Note: the PDK is modified. The flow below ran on IHP SG13G2 with a modified .lib file, in which the cells' delays, pin capacitances and power were randomly rescaled. The results are therefore not those of the original IHP SG13G2. The other PDK files (.lef, .gds, wire RC) are unchanged.

<file path="config.mk">
export PLATFORM = ihp-sg13g2
export DESIGN_NAME = password_lock
export DESIGN_NICKNAME = d
export VERILOG_FILES = /design/src/rtl/password_lock.sv
export SDC_FILE = /design/constraint.sdc
export NUM_CORES = 1
export LEC_CHECK = 0
export BUFFER_PORTS_ARGS = -buffer_cell sg13g2_buf_4
export CAP_MARGIN = 20
export CORE_MARGIN = 20
export CORE_UTILIZATION = 55
export CTS_CLUSTER_SIZE = 4
export DETAILED_ROUTE_END_ITERATION = 8
export LIB_FILES = /design/modified/sg13g2_stdcell_typ_1p20V_25C.lib
export PLACE_DENSITY_LB_ADDON = 0.05
export SETUP_SLACK_MARGIN = 0.2
export SLEW_MARGIN = 20
export SYNTH_ARGS = -nofsm -noshare
export SYNTH_HDL_FRONTEND = slang
export SYNTH_SLANG_ARGS = --single-unit
</file>
<file path="constraint.sdc">
create_clock -name clk -period 2.68 [get_ports clk]
set_input_delay 0.268 -clock clk [delete_from_list [all_inputs] [get_ports clk]]
set_output_delay 0.268 -clock clk [all_outputs]
set_load 0.1 [all_outputs]
</file>
<file path="src/rtl/password_lock.sv">
// Keypad password checker: collects DIGITS key codes, compares them against a stored
// password, locks out after MAX_TRIES consecutive failures, and allows reprogramming after a pass.
module password_lock #(
    parameter int DIGITS      = 4,
    parameter int DW          = 4,
    parameter int MAX_TRIES   = 3,
    parameter int LOCK_CYCLES = 1000,
    parameter logic [DIGITS*DW-1:0] DEFAULT_PWD = 16'h1234
) (
    input  logic                 clk,
    input  logic                 rst,
    input  logic                 enable,
    input  logic                 key_event,
    input  logic [DW-1:0]        key_value,
    input  logic                 key_clr,
    input  logic                 prog_req,
    output logic [DIGITS*DW-1:0] entry,
    output logic [3:0]           entry_cnt,
    output logic                 true_out,
    output logic                 false_out,
    output logic                 locked,
    output logic                 prog_active,
    output logic                 prog_done,
    output logic [3:0]           fail_cnt
);
    localparam int W  = DIGITS * DW;
    localparam int TW = (LOCK_CYCLES > 1) ? $clog2(LOCK_CYCLES) : 1;
    localparam logic [TW-1:0] LOCK_LOAD = TW'(LOCK_CYCLES - 1);
    localparam logic [3:0]    CNT_FULL  = 4'(DIGITS);
    localparam logic [3:0]    CNT_LAST  = 4'(DIGITS - 1);
    localparam logic [3:0]    TRIES     = 4'(MAX_TRIES);

    typedef enum logic [2:0] {
        S_IDLE, S_COLLECT, S_CHECK, S_PASS, S_FAIL, S_LOCKOUT, S_PROGRAM
    } state_t;

    state_t          r_state, w_nstate;
    logic [W-1:0]    r_entry, w_nentry, r_pwd, w_npwd;
    logic [3:0]      r_cnt, w_ncnt, r_fail, w_nfail, w_fail_inc;
    logic [TW-1:0]   r_timer, w_ntimer;
    logic            r_key_q;
    logic            w_take, w_commit;
    logic [W-1:0]    w_shift, w_first;
    logic            r_true, r_false, r_locked, r_prog_active, r_prog_done;

    // Edge history is tracked even while disabled so a press during enable=0 is lost, not queued.
    assign w_take     = enable & key_event & ~r_key_q;
    assign w_shift    = {r_entry[W-DW-1:0], key_value};
    assign w_first    = {{(W-DW){1'b0}}, key_value};
    assign w_fail_inc = r_fail + 4'd1;

    always_comb begin
        w_nstate = r_state;
        w_nentry = r_entry;
        w_ncnt   = r_cnt;
        w_nfail  = r_fail;
        w_ntimer = r_timer;
        w_npwd   = r_pwd;
        w_commit = 1'b0;
        if (enable) begin
            case (r_state)
                S_IDLE, S_FAIL: begin
                    if (w_take) begin
                        w_nentry = w_first;
                        w_ncnt   = 4'd1;
                        w_nstate = S_COLLECT;
                    end
                end
                S_PASS: begin
                    if (prog_req) begin
                        w_nstate = S_PROGRAM;
                        w_nentry = '0;
                        w_ncnt   = '0;
                    end else if (w_take) begin
                        w_nentry = w_first;
                        w_ncnt   = 4'd1;
                        w_nstate = S_COLLECT;
                    end
                end
                S_COLLECT: begin
                    if (key_clr) begin
                        w_nentry = '0;
                        w_ncnt   = '0;
                    end else if (r_cnt == CNT_FULL) begin
                        w_nstate = S_CHECK;
                    end else if (w_take) begin
                        w_nentry = w_shift;
                        w_ncnt   = r_cnt + 4'd1;
                    end
                end
                S_CHECK: begin
                    if (r_entry == r_pwd) begin
                        w_nstate = S_PASS;
                        w_nfail  = '0;
                    end else begin
                        w_nfail  = w_fail_inc;
                        if (w_fail_inc == TRIES) begin
                            w_nstate = S_LOCKOUT;
                            w_ntimer = LOCK_LOAD;
                        end else begin
                            w_nstate = S_FAIL;
                        end
                    end
                end
                S_LOCKOUT: begin
                    if (r_timer == '0) begin
                        w_nstate = S_IDLE;
                        w_nfail  = '0;
                        w_nentry = '0;
                        w_ncnt   = '0;
                    end else begin
                        w_ntimer = r_timer - 1'b1;
                    end
                end
                S_PROGRAM: begin
                    if (key_clr) begin
                        w_nentry = '0;
                        w_ncnt   = '0;
                    end else if (w_take) begin
                        if (r_cnt == CNT_LAST) begin
                            w_npwd   = w_shift;
                            w_commit = 1'b1;
                            w_nentry = '0;
                            w_ncnt   = '0;
                            w_nstate = S_IDLE;
                        end else begin
                            w_nentry = w_shift;
                            w_ncnt   = r_cnt + 4'd1;
                        end
                    end
                end
                default: w_nstate = S_IDLE;
            endcase
        end
    end

    always_ff @(posedge clk or negedge rst) begin
        if (!rst) begin
            r_state       <= S_IDLE;
            r_entry       <= '0;
            r_cnt         <= '0;
            r_fail        <= '0;
            r_timer       <= '0;
            r_pwd         <= DEFAULT_PWD;
            r_key_q       <= 1'b0;
            r_true        <= 1'b0;
            r_false       <= 1'b0;
            r_locked      <= 1'b0;
            r_prog_active <= 1'b0;
            r_prog_done   <= 1'b0;
        end else begin
            r_state       <= w_nstate;
            r_entry       <= w_nentry;
            r_cnt         <= w_ncnt;
            r_fail        <= w_nfail;
            r_timer       <= w_ntimer;
            r_pwd         <= w_npwd;
            r_key_q       <= key_event;
            r_true        <= (w_nstate == S_PASS);
            r_false       <= (w_nstate == S_FAIL);
            r_locked      <= (w_nstate == S_LOCKOUT);
            r_prog_active <= (w_nstate == S_PROGRAM);
            r_prog_done   <= w_commit;
        end
    end

    assign entry       = r_entry;
    assign entry_cnt   = r_cnt;
    assign fail_cnt    = r_fail;
    assign true_out    = r_true;
    assign false_out   = r_false;
    assign locked      = r_locked;
    assign prog_active = r_prog_active;
    assign prog_done   = r_prog_done;
endmodule
</file>
<file path="ihp-sg13g2_excerpts/config.mk">
# From ihp-sg13g2/config.mk (excerpt)
# A value set with ?= is a default, which the design's own settings replace.
export DONT_USE_CELLS += \
sg13g2_lgcp_1 \
sg13g2_sighold \
sg13g2_slgcp_1 \
sg13g2_dfrbp_2
export MIN_ROUTING_LAYER    ?= Metal2
export MAX_ROUTING_LAYER    ?= Metal5
</file>
<file path="ihp-sg13g2_excerpts/tech.lef">
# From ihp-sg13g2/lef/sg13g2_tech.lef (excerpt)
LAYER Metal2
  TYPE ROUTING ;
  DIRECTION VERTICAL ;
  PITCH 0.48 ;
  WIDTH 0.20 ;
END Metal2
LAYER Metal3
  TYPE ROUTING ;
  DIRECTION HORIZONTAL ;
  PITCH 0.42 ;
  WIDTH 0.20 ;
END Metal3
LAYER Metal4
  TYPE ROUTING ;
  DIRECTION VERTICAL ;
  PITCH 0.48 ;
  WIDTH 0.20 ;
END Metal4
LAYER Metal5
  TYPE ROUTING ;
  DIRECTION HORIZONTAL ;
  PITCH 0.42 ;
  WIDTH 0.20 ;
END Metal5
# From ihp-sg13g2/lef/sg13g2_stdcell.lef (excerpt)
SITE CoreSite
  CLASS CORE ;
  SIZE 0.48 BY 3.78 ;
END CoreSite
</file>
<file path="ihp-sg13g2_excerpts/setRC.tcl">
# From ihp-sg13g2/setRC.tcl (excerpt)
# Resistance in kohm and capacitance in pF, per um of wire. Final timing uses extracted values instead.
set_layer_rc -layer Metal2 -resistance 2.53519E-03 -capacitance 1.69121E-04
set_layer_rc -layer Metal3 -resistance 1.54329E-03 -capacitance 1.82832E-04
set_layer_rc -layer Metal4 -resistance 6.31424E-04 -capacitance 1.66454E-04
set_layer_rc -layer Metal5 -resistance 6.84051E-04 -capacitance 8.57431E-05
set_wire_rc -signal -resistance 2.07259E-03 -capacitance 1.73072E-04
set_wire_rc -clock -resistance 2.48603E-03 -capacitance 1.44812E-04
</file>
<file path="ihp-sg13g2_excerpts/modified/cells.lib">
/* Modified .lib (not the original IHP SG13G2 values) */
/* Excerpt of the modified library that the flow read. Cells: for some kinds of gate, the type with
   the most total area after synthesis (run 1). Some cells of the worst setup path after layout (run
   1) are included. Some of that path's arcs have their delay table, with only the index points near
   the path's slews and loads. Of an arc's conditions, only those that set its delay on the path are
   kept. The other tables are samples, cut to their first index points. Everything else is left out.
   */
/* /design/modified/sg13g2_stdcell_typ_1p20V_25C.lib (modified) */
library (sg13g2_stdcell_typ_1p20V_25C) {
  delay_model : table_lookup;
  capacitive_load_unit (1,pf);
  leakage_power_unit : "1pW";
  time_unit : "1ns";
  voltage_unit : "1V";
  nom_voltage : 1.2;
  power_lut_template (POWER_7x7ds1) {
    variable_1 : input_transition_time;
    variable_2 : total_output_net_capacitance;
  }
  lu_table_template (TIMING_DELAY_7x7ds1) {
    variable_1 : input_net_transition;
    variable_2 : total_output_net_capacitance;
  }
  power_lut_template (passive_POWER_7x1ds1) {
    variable_1 : input_transition_time;
  }
  cell (sg13g2_a21o_1) {
    area : 12.7008;
    cell_leakage_power : 102.892;
    pin (X) {
      direction : "output";
      function : "((A1*A2)+B1)";
      timing () {
        related_pin : "A1";
        timing_sense : positive_unate;
        timing_type : combinational;
        cell_rise (TIMING_DELAY_7x7ds1) {
          index_1 ("0.0186, 0.0966, 0.174");
          index_2 ("0.001, 0.0234, 0.039");
          values ( \
            "0.140538, 0.26354, 0.340123", \
            "0.202959, 0.326179, 0.402725", \
            "0.247197, 0.37237, 0.448976" \
          );
        }
      }
      internal_power () {
        related_pin : "B1";
        rise_power (POWER_7x7ds1) {
          index_1 ("0.0186, 0.0966, 0.174");
          index_2 ("0.001, 0.0234");
          values ( \
            "0.00583414, 0.00622259", \
            "0.00550179, 0.00583147", \
            "0.0055084, 0.00572796" \
          );
        }
      }
    }
    pin (A1) {
      direction : "input";
      capacitance : 0.00293499;
    }
    pin (A2) {
      direction : "input";
      capacitance : 0.00303193;
    }
    pin (B1) {
      direction : "input";
      capacitance : 0.00284216;
    }
  }
  cell (sg13g2_and2_1) {
    area : 9.072;
    cell_leakage_power : 79.8138;
    pin (X) {
      direction : "output";
      function : "(A*B)";
      timing () {
        related_pin : "A";
        timing_sense : positive_unate;
        timing_type : combinational;
        cell_rise (TIMING_DELAY_7x7ds1) {
          index_1 ("0.0186, 0.0966");
          index_2 ("0.001, 0.0234");
          values ( \
            "0.0769051, 0.156695", \
            "0.114245, 0.195164" \
          );
        }
      }
    }
    pin (A) {
      direction : "input";
      capacitance : 0.00274596;
    }
    pin (B) {
      direction : "input";
      capacitance : 0.00273901;
    }
  }
  cell (sg13g2_buf_1) {
    area : 7.2576;
    pin (X) {
      direction : "output";
      function : "A";
      timing () {
        related_pin : "A";
        timing_sense : positive_unate;
        timing_type : combinational;
        cell_rise (TIMING_DELAY_7x7ds1) {
          index_1 ("0.0186, 0.0966, 0.174, 0.3294");
          index_2 ("0.001, 0.0234");
          values ( \
            "0.0611321, 0.141837", \
            "0.102058, 0.18355", \
            "0.127659, 0.210058", \
            "0.163477, 0.249326" \
          );
        }
      }
    }
    pin (A) {
      direction : "input";
      capacitance : 0.002535;
    }
  }
  cell (sg13g2_buf_2) {
    area : 9.072;
    cell_leakage_power : 88.957;
    pin (X) {
      direction : "output";
      function : "A";
    }
    pin (A) {
      direction : "input";
      capacitance : 0.00293357;
    }
  }
  cell (sg13g2_dfrbpq_1) {
    area : 48.9888;
    cell_leakage_power : 352.256;
    pin (Q) {
      direction : "output";
      function : "IQ";
      timing () {
        related_pin : "CLK";
        timing_sense : non_unate;
        timing_type : rising_edge;
        cell_rise (TIMING_DELAY_7x7ds1) {
          index_1 ("0.0186, 0.0966, 0.174");
          index_2 ("0.001, 0.0234, 0.039");
          values ( \
            "0.262604, 0.372214, 0.444985", \
            "0.325723, 0.436299, 0.509265", \
            "0.368847, 0.47922, 0.552167" \
          );
        }
      }
    }
    pin (CLK) {
      direction : "input";
      capacitance : 0.00360058;
      internal_power () {
        rise_power (passive_POWER_7x1ds1) {
          index_1 ("0.0186, 0.0966, 0.174");
          values ( \
            "0.0127038, 0.0122596, 0.0122899" \
          );
        }
      }
    }
    pin (D) {
      direction : "input";
      capacitance : 0.00184551;
    }
    pin (RESET_B) {
      direction : "input";
      capacitance : 0.00661266;
    }
    ff (IQ,IQN) {
      clear : "RESET_B'";
      clocked_on : "CLK";
      next_state : "D";
    }
  }
  cell (sg13g2_inv_1) {
    area : 5.4432;
    cell_leakage_power : 33.3917;
    pin (Y) {
      direction : "output";
      function : "!(A)";
      timing () {
        related_pin : "A";
        timing_sense : negative_unate;
        timing_type : combinational;
        cell_rise (TIMING_DELAY_7x7ds1) {
          index_1 ("0.0186, 0.0966");
          index_2 ("0.001, 0.0234");
          values ( \
            "0.0230325, 0.0950845", \
            "0.0446134, 0.142664" \
          );
        }
      }
    }
    pin (A) {
      direction : "input";
      capacitance : 0.00361299;
    }
  }
  cell (sg13g2_mux2_1) {
    area : 18.144;
    cell_leakage_power : 211.852;
    pin (X) {
      direction : "output";
      function : "(!S*A0)+(S*A1)";
      timing () {
        related_pin : "A0";
        timing_sense : positive_unate;
        timing_type : combinational;
        cell_rise (TIMING_DELAY_7x7ds1) {
          index_1 ("0.0186, 0.0966");
          index_2 ("0.001, 0.0234, 0.039");
          values ( \
            "0.0832059, 0.157582, 0.204333", \
            "0.120608, 0.195335, 0.242187" \
          );
        }
      }
    }
    pin (A0) {
      direction : "input";
      capacitance : 0.00264152;
    }
    pin (A1) {
      direction : "input";
      capacitance : 0.00274038;
    }
    pin (S) {
      direction : "input";
      capacitance : 0.00479779;
    }
  }
  cell (sg13g2_nand2_1) {
    area : 7.2576;
    cell_leakage_power : 69.8712;
    pin (Y) {
      direction : "output";
      function : "!(A*B)";
    }
    pin (A) {
      direction : "input";
      capacitance : 0.00291479;
    }
    pin (B) {
      direction : "input";
      capacitance : 0.0030079;
    }
  }
  cell (sg13g2_nand4_1) {
    area : 10.8864;
    pin (Y) {
      direction : "output";
      function : "!(A*B*C*D)";
      timing () {
        related_pin : "B";
        timing_sense : negative_unate;
        timing_type : combinational;
        cell_fall (TIMING_DELAY_7x7ds1) {
          index_1 ("0.0186, 0.0966");
          index_2 ("0.001, 0.0234, 0.039");
          values ( \
            "0.0954391, 0.333925, 0.497853", \
            "0.13012, 0.376842, 0.541573" \
          );
        }
      }
    }
    pin (A) {
      direction : "input";
      capacitance : 0.00289974;
    }
    pin (B) {
      direction : "input";
      capacitance : 0.00304044;
    }
    pin (C) {
      direction : "input";
      capacitance : 0.00305936;
    }
    pin (D) {
      direction : "input";
      capacitance : 0.00302933;
    }
  }
  cell (sg13g2_nor2_1) {
    area : 7.2576;
    pin (Y) {
      direction : "output";
      function : "!(A+B)";
      timing () {
        related_pin : "B";
        timing_sense : negative_unate;
        timing_type : combinational;
        cell_fall (TIMING_DELAY_7x7ds1) {
          index_1 ("0.0966, 0.174, 0.3294");
          index_2 ("0.001, 0.0234");
          values ( \
            "0.0786176, 0.218001", \
            "0.0992694, 0.280566", \
            "0.125342, 0.374117" \
          );
        }
      }
    }
    pin (A) {
      direction : "input";
      capacitance : 0.00361841;
    }
    pin (B) {
      direction : "input";
      capacitance : 0.00347368;
    }
  }
  cell (sg13g2_nor2b_1) {
    area : 9.072;
    cell_leakage_power : 92.4832;
    pin (Y) {
      direction : "output";
      function : "!(A+!B_N)";
    }
    pin (A) {
      direction : "input";
      capacitance : 0.00347894;
    }
    pin (B_N) {
      direction : "input";
      capacitance : 0.00269646;
    }
  }
  cell (sg13g2_o21ai_1) {
    area : 9.072;
    cell_leakage_power : 116.509;
    pin (Y) {
      direction : "output";
      function : "!((A1+A2)*B1)";
      timing () {
        related_pin : "A1";
        timing_sense : negative_unate;
        timing_type : combinational;
        cell_rise (TIMING_DELAY_7x7ds1) {
          index_1 ("0.0186, 0.0966, 0.174");
          index_2 ("0.001, 0.0234, 0.039");
          values ( \
            "0.0989254, 0.330968, 0.489856", \
            "0.141115, 0.378927, 0.538235", \
            "0.168548, 0.419972, 0.579863" \
          );
        }
      }
      internal_power () {
        related_pin : "B1";
        rise_power (POWER_7x7ds1) {
          index_1 ("0.0186, 0.0966");
          index_2 ("0.001, 0.0234, 0.039");
          values ( \
            "0.00231303, 0.00301445, 0.00300404", \
            "0.00210356, 0.00269209, 0.00274531" \
          );
        }
      }
    }
    pin (A1) {
      direction : "input";
      capacitance : 0.00333783;
    }
    pin (A2) {
      direction : "input";
      capacitance : 0.00330719;
    }
    pin (B1) {
      direction : "input";
      capacitance : 0.00317753;
    }
  }
  cell (sg13g2_or2_1) {
    area : 9.072;
    cell_leakage_power : 49.4048;
    pin (X) {
      direction : "output";
      function : "(A+B)";
    }
    pin (A) {
      direction : "input";
      capacitance : 0.00261688;
    }
    pin (B) {
      direction : "input";
      capacitance : 0.00243495;
    }
  }
  cell (sg13g2_or4_1) {
    area : 14.5152;
    pin (X) {
      direction : "output";
      function : "(A+B+C+D)";
      timing () {
        related_pin : "B";
        timing_sense : positive_unate;
        timing_type : combinational;
        cell_fall (TIMING_DELAY_7x7ds1) {
          index_1 ("0.174, 0.3294");
          index_2 ("0.001, 0.0234");
          values ( \
            "0.289124, 0.400503", \
            "0.328151, 0.443271" \
          );
        }
      }
    }
    pin (A) {
      direction : "input";
      capacitance : 0.00274312;
    }
    pin (B) {
      direction : "input";
      capacitance : 0.00264698;
    }
    pin (C) {
      direction : "input";
      capacitance : 0.00261225;
    }
    pin (D) {
      direction : "input";
      capacitance : 0.00252523;
    }
  }
  cell (sg13g2_xnor2_1) {
    area : 14.5152;
    cell_leakage_power : 173.343;
    pin (Y) {
      direction : "output";
      function : "!(A^B)";
    }
    pin (A) {
      direction : "input";
      capacitance : 0.00652128;
    }
    pin (B) {
      direction : "input";
      capacitance : 0.00590244;
    }
  }
  cell (sg13g2_xor2_1) {
    area : 14.5152;
    pin (X) {
      direction : "output";
      function : "(A^B)";
      timing () {
        related_pin : "B";
        timing_sense : positive_unate;
        timing_type : combinational;
        when : "!A";
        cell_rise (TIMING_DELAY_7x7ds1) {
          index_1 ("0.0966, 0.174");
          index_2 ("0.001, 0.0234");
          values ( \
            "0.218723, 0.487882", \
            "0.262584, 0.5319" \
          );
        }
      }
    }
    pin (A) {
      direction : "input";
      capacitance : 0.00666451;
    }
    pin (B) {
      direction : "input";
      capacitance : 0.00595731;
    }
  }
}
</file>
Results with the modified .lib:
---- Cells and area after synthesis (run 1), for the excerpt's cell types ----
cells by type
  cell type         count  area (um2)
  dfrbpq_1          59     2890.3
  o21ai_1           27     244.9
  a21o_1            18     228.6
  nand2_1           31     225.0
  mux2_1            10     181.4
  xnor2_1           12     174.2
  nor2b_1           17     154.2
  inv_1             22     119.8
  nor2_1            16     116.1
  xor2_1            8      116.1
  nand4_1           6      65.3
  and2_1            5      45.4
  buf_2             5      45.4
  or2_1             5      45.4
  buf_1             6      43.5
  or4_1             2      29.0
  other types (14)  77     863.4
  total             326    5588.0

---- Worst setup path after layout (run 1), arc by arc ----
Loads are pin plus wire capacitance. Wire resistance can move a delay away from a plain table lookup.
start of the path
  path kind ............................... reg2reg
  launch clock arrival .................... 0.4369 ns
arcs
  cell type  timing arc  edge in and out  input wire delay (ns)  input transition (ns)  fanout  output load (pF)  cell delay (ns)
  dfrbpq_1   CLK->Q      rise->rise       0.0000                 0.0455                 2       0.0134            0.3454
  xor2_1     B->X        rise->rise       0.0001                 0.1063                 2       0.0116            0.3521
  buf_1      A->X        rise->rise       0.0002                 0.2508                 1       0.0046            0.1588
  buf_1      A->X        rise->rise       0.0001                 0.0453                 1       0.0054            0.0911
  buf_1      A->X        rise->rise       0.0001                 0.0396                 1       0.0053            0.0875
  nand4_1    B->Y        rise->fall       0.0001                 0.0386                 1       0.0054            0.1512
  or4_1      B->X        fall->fall       0.0001                 0.1746                 1       0.0120            0.3440
  o21ai_1    A1->Y       fall->rise       0.0002                 0.0896                 2       0.0114            0.2472
  nor2_1     B->Y        rise->fall       0.0002                 0.2219                 1       0.0107            0.1944
  nor4_2     C->Y        fall->rise       0.0002                 0.1393                 1       0.0029            0.2469
end of the path
  arrival ................................. 2.6566 ns
  required time ........................... 2.8467 ns
  path slack .............................. 0.1901 ns

Results with the modified .lib:
==> flow_summary_export.csv, run 1 <==
group,metric,value,unit
die,nWellTaps,0,
worst_setup_path,crit_path_end_kind,"flop",
worst_setup_path,regToRegEndpoint,"prog_active$_DFF_PN0_",
grt,grt.overflow.total,0,
drt,firstDrtPassIters,4,
drt,initialDrtViolationCount,186,
timing,final-max-slew-violation-count,0,
synth,avgSynthCellArea,17.14,sq um
placed_design,gp_congestion,0.4890,
die,die_w,140.8,um
worst_setup_path,cp-start-kind,"flop",
timing,fin_skew,6.151,ps
drt,routed_via_density,6.226,
worst_setup_path,slowest_delay,350,ps
timing,setup_viol,0,
drt,drcViolationCount,0,
power_and_ir_drop,power_density,518.5,mW/mm^2
power_and_ir_drop,power,3.739,mW
placed_design,post-dp-hpwl,7762,um
placed_design,io_buffer_count,38,
worst_setup_path,crit_top_cell,"buf_1",
drt,ant_nets,0,
synth,syn_inst,326,
final_layout,layout_commonest_cell,"buf_1",
timing,setup_slack,190.1,ps
cts,htreeDepth,4,
cts,clkTransAtPathRegs,50,ps
timing,tightest_slew,487.1,ps
final_layout,antennaDiodeCount,0,
timing,finalHoldViolations,0,
die,coreArea,0.009480,sq mm
grt,grt_pass1_vias,2858,
cts,cts_sinks,59,
timing,drv_fanout,1,
cts,root_buffer,"buf_4",
run,cap_violations,0,
hold_path,min_to,"r_pwd[3]$_DFFE_PN0P_",
synth,synthFlopType,"dfrbpq_1",
power_and_ir_drop,power_leakage,139.6,nW
synth,synth_warnings,1,
cts,cts_tree,"done",
worst_setup_path,reg2reg_slack,190,ps
grt,antenna_found_initial,0,
synth,syn-num-nets,336,
status,status,"finished, violations left",
worst_setup_path,cp.buffers_inverters,3,
worst_setup_path,crit_path_top_delay_cell,"dfrbpq_1",
grt,grt_pass1_wl,17160,um
timing,rsz0062_at_grt,"yes",
die,num_rows,25,
final_layout,layout-drive-gt1-share,26.91,%
cts,cts_buffers,17,
placed_design,dpl_worst_slack,60.67,ps
cts,clk_path_buf_depth,2,
die,die-area,0.01982,sq mm
worst_setup_path,cp_max_fo,2,
worst_setup_path,crit-reg2reg-launch,"r_pwd[4]$_DFFE_PN1P_",
timing,period_needed,2490,ps
drt,wl_metal4,261,um
final_layout,layout.nets,443,
worst_setup_path,criticalPathCategory,"reg -> reg",
synth,synth_largest_area_cell,"dfrbpq_1",
synth,synth_comb_area_leader,"simple AND/OR/NAND/NOR gates",
die,die_y,140.8,um
synth,yosys.area.top_type_share,51.72,%
synth,synth_area_leaders,"dfrbpq_1 (52%), o21ai_1 (4.4%), a21o_1 (4.1%)",
worst_setup_path,crit_required,2850,ps
drt,vias,2777,
drt,wl_metal2,5963,um
cts,worstSkewPairLatency,440,ps
hold_path,holdPathStages,2,
status,violations,"max-fanout violations",
worst_setup_path,path_delay_family,"simple AND/OR/NAND/NOR gates",
worst_setup_path,cp.arrival,2660,ps
synth,seq_area_frac_synth,51.72,%
synth,synth_compound_area_share,15.03,%
synth,synth_mux_area_share,3.247,%
drt,wl,11020,um
grt,grt_usage,7.743,%
timing,timing.fmax,0.4016,GHz
die,ios,39,
final_layout,mostFrequentLayoutCells,"buf_1 (57), buf_4 (39), dfrbpq_1 (33), nand2_1 (30)",
worst_setup_path,crit_chain,"xor2_1, buf_1, buf_1, buf_1, nand4_1, or4_1, o21ai_1, nor2_1, nor4_2",
die,initial_core_util,58.95,%
worst_setup_path,r2r.worst_path.cells,9,
timing,min_period_over_period,92.91,%
synth,yosys.area_share.simple,20.94,%
synth,netlist_area,0.005588,sq mm
final_layout,syn_to_final_growth,29.06,%
drt,wire_per_inst,24.71,um
hold_path,hold_path.startpoint,"key_value[3]",
power_and_ir_drop,ir_drop,5.461,mV
drt,wl_metal3,4795,um
synth,synth_seq_cells,59,
hold_path,hold_path.class,"in -> reg",
synth,synthXorXnorAreaFrac,5.195,%
timing,maxSlewHeadroom,80.57,%
grt,grt_max_degree,17,
synth,ys_types,30,
-- cells in the mapped netlist, types with 7 or more instances --
master / count
xnor2_1: 12
mux2_1: 10
a22oi_1: 8
nand2_1: 31
nand2b_1: 7
xor2_1: 8
dfrbpq_1: 59
nor2_1: 16
nand3_1: 12
inv_1: 22
a21o_1: 18
a21oi_1: 18
o21ai_1: 27
nor2b_1: 17
-- area by class of cell --
class	count	area [sq um]
sequential	59	2938
fill	408	2268
multi-input combinational	233	2556
clock inverter	5	27.22
clock buffer	27	464.5
timing repair buffer	99	1100
inverter	23	127.0
-- layer usage --
layer | share of wire [%] | vias to the layer above | global-route usage, %
Metal1 | - | 1409 | -
Metal2 | 54 | 1322 | 19.52
Metal3 | 44 | 46 | 12.34
Metal4 | 2.4 | 0 | 0
Metal5 | 0 | - | 0
-- worst max path at each step --
| stage | from | to | slack, ps | cells after the start |
|---|---|---|---|---|
| after floorplan | entry[9]$_DFFE_PN0P_ | r_timer[4]$_DFFE_PN0P_ | -60 | 8 |
| after global placement | r_timer[4]$_DFFE_PN0P_ | prog_active$_DFF_PN0_ | 140 | 6 |
| after detailed placement | r_timer[5]$_DFFE_PN0P_ | prog_active$_DFF_PN0_ | 60 | 6 |
| after CTS | r_state[0]$_DFF_PN0_ | entry[6]$_DFFE_PN0P_ | 200 | 7 |
| after global routing | entry[14]$_DFFE_PN0P_ | r_timer[5]$_DFFE_PN0P_ | 60 | 7 |
| final | r_pwd[4]$_DFFE_PN1P_ | prog_active$_DFF_PN0_ | 190 | 9 |
-- where the power goes --
group          total [mW]  switching (mW)  internal [mW]
Sequential           1.63          0.0864           1.54
Combinational        1.01           0.574          0.435
Clock                1.10           0.319          0.782
Total                3.74           0.979           2.76
-- repair_timing --
| item | CTS | global route |
|---|---|---|
| gates resized for setup | 3 | 32 |
| setup buffers | 13 | 8 |
| pin swaps | 14 | 20 |
| hold buffers | 1 | 0 |
| endpoints found under the setup margin | 22 | 40 |
| endpoints found under the hold margin | 1 | 0 |
-- sequential cells by signal (all words and copies together), names as in the netlist, 3 cells and up --
| signal | flops |
|---|---|
| entry | 16 |
| entry_cnt | 4 |
| fail_cnt | 4 |
| r_pwd | 16 |
| r_state | 3 |
| r_timer | 10 |
-- per-stage QoR --
stage	setup TNS [ps]	std cells	hold WS [ps]	cell area, sq um	utilization (%)
floorplan	-223.8	326	322.1	5645	-
global placement	0	392	409.4	6379	67.29
detailed placement	0	392	411.3	6379	67.29
CTS	0	438	59.88	6995	73.78
global route	0	446	29.44	7212	76.08
finish	0	446	74.60	7212	76.08
-- cells by family (layout without fill, tap and decap cells) --
| group | Yosys count | after routing |
|---|---|---|
| xor gates and xnor gates | 20 | 20 |
| and+or+nand+nor | 124 | 124 |
| DFF | 59 | 59 |
| AOI/OAI and AO/OA | 79 | 79 |
| buffers and inverters | 34 | 154 |
| muxes | 10 | 10 |
No activity file was read; power rests on OpenSTA's default activity.
==> run 2: changes to the inputs <==
- CORE_UTILIZATION: 55 -> 50
Results with the modified .lib:
==> flow_summary_export.csv, run 2 (synthesis results as in run 1) <==
group,metric,value,unit
worst_setup_path,cp-start-kind,"flop",
die,coreArea,0.01073,sq mm
placed_design,io_buffer_count,38,
grt,antenna_found_initial,0,
timing,setup_tns,0,ps
power_and_ir_drop,ir_drop,10.42,mV
placed_design,gp_congestion,0.5063,
drt,drcViolationCount,0,
grt,grt_use_metal3,10.54,%
worst_setup_path,cp_max_fo,3,
die,nWellTaps,0,
drt,routed_via_density,5.968,
hold_path,hold_path.class,"in -> reg",
final_layout,mostFrequentLayoutCells,"buf_1 (73), buf_4 (40), nand2_1 (30), dfrbpq_2 (30), dfrbpq_1 (29)",
worst_setup_path,crit_chain,"buf_1, buf_1, buf_1, buf_1, buf_1, buf_1, buf_1, buf_1, buf_1, buf_1, buf_1, buf_1, buf_4",
worst_setup_path,slowest_delay,350,ps
cts,cts_buffers,17,
worst_setup_path,crit_required,2410,ps
timing,whs,69.99,ps
grt,grt_max_degree,17,
timing,period_needed,2410,ps
cts,htreeDepth,4,
final_layout,utilization,67.82,%
die,die_y,145.7,um
worst_setup_path,criticalPathCategory,"reg -> out",
die,num_rows,27,
grt,grt_usage,7.030,%
cts,worstSkewPairLatency,440,ps
timing,maxSlewHeadroom,83.46,%
cts,root_buffer,"buf_4",
grt,grt_use_metal2,18.57,%
die,die-area,0.02123,sq mm
timing,tightest_slew,414.8,ps
grt,top_usage_layer,"Metal2",
worst_setup_path,crit_top_cell,"buf_1",
drt,initialDrtViolationCount,172,
run,cap_violations,0,
power_and_ir_drop,power_leakage,191.6,nW
placed_design,dp.cells,389,
status,violations,"max-fanout violations",
cts,cts_sinks,59,
timing,final-max-slew-violation-count,0,
final_layout,seq_area,0.002945,sq mm
final_layout,layout_commonest_cell,"buf_1",
final_layout,antennaDiodeCount,0,
worst_setup_path,crit_path_top_delay_cell,"dfrbpq_2",
grt,grt.overflow.total,0,
final_layout,layout.nets,461,
power_and_ir_drop,power_density,506.0,mW/mm^2
timing,rsz0062_at_grt,"yes",
worst_setup_path,reg2reg_slack,300,ps
drt,wire_per_inst,23.52,um
timing,drv_fanout,1,
worst_setup_path,cp.arrival,2140,ps
status,status,"finished, violations left",
die,ios,39,
cts,clkTransAtPathRegs,40,ps
final_layout,fill_cells,538,
drt,vias,2763,
cts,clk_path_buf_depth,2,
timing,timing.fmax,0.4149,GHz
die,die_w,145.7,um
die,initial_core_util,52.09,%
drt,wl,10890,um
worst_setup_path,crit_path_end_kind,"primary output",
final_layout,syn_to_final_growth,30.19,%
grt,grt_pass1_vias,2647,
final_layout,finalNonFillerCells,463,
timing,finalHoldViolations,0,
grt,grt_pass1_wl,16930,um
final_layout,layout-drive-gt1-share,26.13,%
cts,cts_tree,"done",
placed_design,post-dp-hpwl,7767,um
timing,fin_skew,7.425,ps
timing,setup_viol,0,
drt,ant_nets,0,
drt,firstDrtPassIters,4,
timing,min_period_over_period,89.94,%
final_layout,multi_input_comb_area,0.002540,sq mm
grt,use_metal4,0,%
[run 2: changes by cell type in the layout (fill, tap and decap cells not counted), sizes merged]
cell,delta
buf,+17
[run 2: critical path, delay by kind of cell (launching register included)]
family	cells	cell delay [ps]
buf+inv	13	1350
flops	1	350
[run 2: what timing repair did]
action / 4_1_cts / 5_1_grt
hold endpoints to repair: 1 / 0
pin swaps: 7 / 23
setup endpoints to repair: 18 / 34
hold buffers: 1 / 0
setup buffers: 6 / 36
resized for setup: 1 / 27
[run 2: where the power goes]
part / internal [mW] / switching (mW)
clock: 0.775 / 0.309
sequential: 1.55 / 0.0829
combinational: 0.403 / 0.566
[run 2: layout make-up]
type	count	share of cell area, %
sequential	59	40.47
multi-input combinational	233	34.91
timing repair buffer	117	16.21
clock buffer	26	6.284
inverter	23	1.746
clock inverter	5	0.3741
[run 2: through the flow]
stage	instance area [sq um]	worst slack [ps]	total power, mW
final	7276	269.7	3.682
after global routing	7276	107.8	3.816
after CTS	6924	201.1	3.604
after detailed placement	6374	57.19	2.489
after global placement	6374	136.3	2.481
after floorplan	5645	-64.06	2.216
[run 2: worst paths after layout]
check	from	endpoint	cells past startpoint
max	entry[2]$_DFFE_PN0P_	entry[2]	13
min	key_value[2]	r_pwd[2]$_DFFE_PN1P_	2
max reg2reg	entry[2]$_DFFE_PN0P_	r_timer[5]$_DFFE_PN0P_	8
min reg2reg	r_pwd[10]$_DFFE_PN0P_	r_pwd[10]$_DFFE_PN0P_	1
max in group asynchronous	rst	r_state[0]$_DFF_PN0_	3
min in group asynchronous	rst	entry[11]$_DFFE_PN0P_	1
[run 2: routing by layer]
metal	part of all wire, %	vias up	wire (um)
Metal1	-	1446	-
Metal5	0	-	0
Metal4	2.8	0	309
Metal3	42	73	4589
Metal2	55	1244	5994
==> run 3: changes to the inputs <==
- CORE_ASPECT_RATIO: unset -> 1.5
- clock period: 2.68 -> 2.9 ns (I/O delays scaled with it)
Results with the modified .lib:
==> flow_summary_export.csv, run 3 (synthesis results as in run 1) <==
group,metric,value,unit
final_layout,layout.nets,428,
worst_setup_path,crit_path_end_kind,"flop",
cts,root_buffer,"buf_4",
timing,maxSlewHeadroom,78.57,%
placed_design,post-dp-hpwl,7814,um
power_and_ir_drop,ir_drop,9.847,mV
cts,clkTransAtPathRegs,40,ps
worst_setup_path,crit_required,3060,ps
cts,cts_sinks,59,
cts,htreeDepth,4,
worst_setup_path,crit_top_cell,"nor4_2",
power_and_ir_drop,power_leakage,208.4,nW
drt,wl_metal3,3956,um
power_and_ir_drop,power,3.303,mW
timing,fin_skew,6.573,ps
timing,period_needed,2577,ps
final_layout,layout_commonest_cell,"buf_1",
worst_setup_path,cp_max_fo,3,
drt,wl,10350,um
die,die_w,126.3,um
timing,final-max-slew-violation-count,0,
grt,grt.overflow.total,0,
worst_setup_path,path_delay_family,"simple AND/OR/NAND/NOR gates",
final_layout,mostFrequentLayoutCells,"buf_1 (49), buf_4 (39), dfrbpq_1 (33), nand2_1 (31)",
cts,clk_path_buf_depth,2,
timing,timing.fmax,0.3880,GHz
timing,rsz0062_at_grt,"yes",
hold_path,hold_path.class,"in -> reg",
die,nWellTaps,0,
drt,vias,2595,
final_layout,layout-drive-gt1-share,22.74,%
placed_design,dpl_worst_slack,171.2,ps
timing,setup_tns,0,ps
cts,worstSkewPairLatency,440,ps
die,num_rows,33,
timing,setup_viol,0,
worst_setup_path,slowest_delay,380,ps
timing,min_period_over_period,88.88,%
timing,tightest_slew,537.4,ps
drt,initialDrtViolationCount,119,
grt,antenna_found_initial,0,
worst_setup_path,crit_chain,"nor4_2, nand3_1, a21o_1, nor4_2, a22oi_1, buf_2, nor4_2",
grt,grt_pass1_vias,2665,
die,die_y,169.5,um
run,cap_violations,0,
drt,wl_metal4,241,um
drt,wl_metal2,6154,um
final_layout,antennaDiodeCount,0,
die,die-area,0.02141,sq mm
grt,grt_pass1_wl,16630,um
placed_design,io_buffer_count,38,
final_layout,syn_to_final_growth,24.35,%
cts,cts_buffers,17,
worst_setup_path,cp.arrival,2740,ps
drt,ant_nets,0,
die,coreArea,0.01072,sq mm
worst_setup_path,cp-start-kind,"flop",
drt,firstDrtPassIters,4,
worst_setup_path,crit_path_top_delay_cell,"nor4_2",
die,ios,39,
worst_setup_path,cp.buffers_inverters,1,
timing,setup_slack,322.6,ps
cts,cts_tree,"done",
drt,drcViolationCount,0,
drt,routed_via_density,6.021,
status,violations,"max-fanout violations",
timing,finalHoldViolations,0,
status,status,"finished, violations left",
placed_design,gp_congestion,0.4933,
grt,grt_usage,7.117,%
drt,wire_per_inst,24.02,um
worst_setup_path,criticalPathCategory,"reg -> reg",
timing,drv_fanout,1,
die,initial_core_util,52.14,%
power_and_ir_drop,power_density,475.3,mW/mm^2
grt,grt_max_degree,17,
-- run 3: changes by cell type in the layout (fill, tap and decap cells not counted), moves of 2 or more --
| cell | change |
|---|---|
| buf_1 | -24 |
| buf_2 | -6 |
| dfrbpq_1 | +4 |
| dfrbpq_2 | -4 |
| nor2_1 | +3 |
| nor2_2 | -3 |
| nor3_1 | +2 |
| nor3_2 | -2 |
-- run 3: power by group --
part           internal (mW)  switching, mW
clock                  0.723          0.284
combinational          0.298          0.490
sequential              1.43         0.0818
-- run 3: routing by layer --
| layer | vias to the layer above | global-route usage [%] | share of wire (%) |
|---|---|---|---|
| Metal1 | 1382 | - | - |
| Metal2 | 1169 | 19.77 | 59 |
| Metal3 | 44 | 9.951 | 38 |
| Metal4 | 0 | 0 | 2.3 |
| Metal5 | - | 0 | 0 |
-- run 3: stage by stage --
stage / std cells / hold slack, ps / instance area, sq um / util (%)
2_1_floorplan: 326 / 344.1 / 5639 / -
3_3_place_gp: 380 / 433.4 / 6281 / 58.61
3_5_place_dp: 380 / 434.9 / 6281 / 58.61
4_1_cts: 414 / 57.96 / 6800 / 63.45
5_1_grt: 431 / 46.49 / 6949 / 64.84
6_report: 431 / 78.35 / 6949 / 64.84
-- run 3: area by class of cell --
class / instances / area (sq um)
multi-input combinational: 233 / 2488
sequential: 59 / 2938
clock inverter: 5 / 27.22
fill: 536 / 3769
clock buffer: 27 / 464.5
inverter: 23 / 127.0
timing repair buffer: 84 / 905.4
-- run 3: what timing repair did --
item | 4_1_cts | 5_1_grt
setup endpoints to repair | 17 | 31
endpoints found under the hold margin | 1 | 0
setup buffers | 1 | 17
hold buffers | 1 | 0
gates resized for setup | 2 | 10
pin swaps | 3 | 9
-- run 3: worst paths after layout --
path                       cells past startpoint              startpoint  slack [ps]                    end
setup / recovery                               7  r_timer[4]$_DFFE_PN0P_         320  prog_active$_DFF_PN0_
max in group asynchronous                      3                     rst        1870   r_state[1]$_DFF_PN0_
hold reg to reg                                1    r_pwd[3]$_DFFE_PN0P_         500   r_pwd[3]$_DFFE_PN0P_
setup reg to reg                               7  r_timer[4]$_DFFE_PN0P_         320  prog_active$_DFF_PN0_
min in group asynchronous                      1                     rst         190  entry[12]$_DFFE_PN0P_
hold / removal                                 2            key_value[2]          80   r_pwd[2]$_DFFE_PN1P_
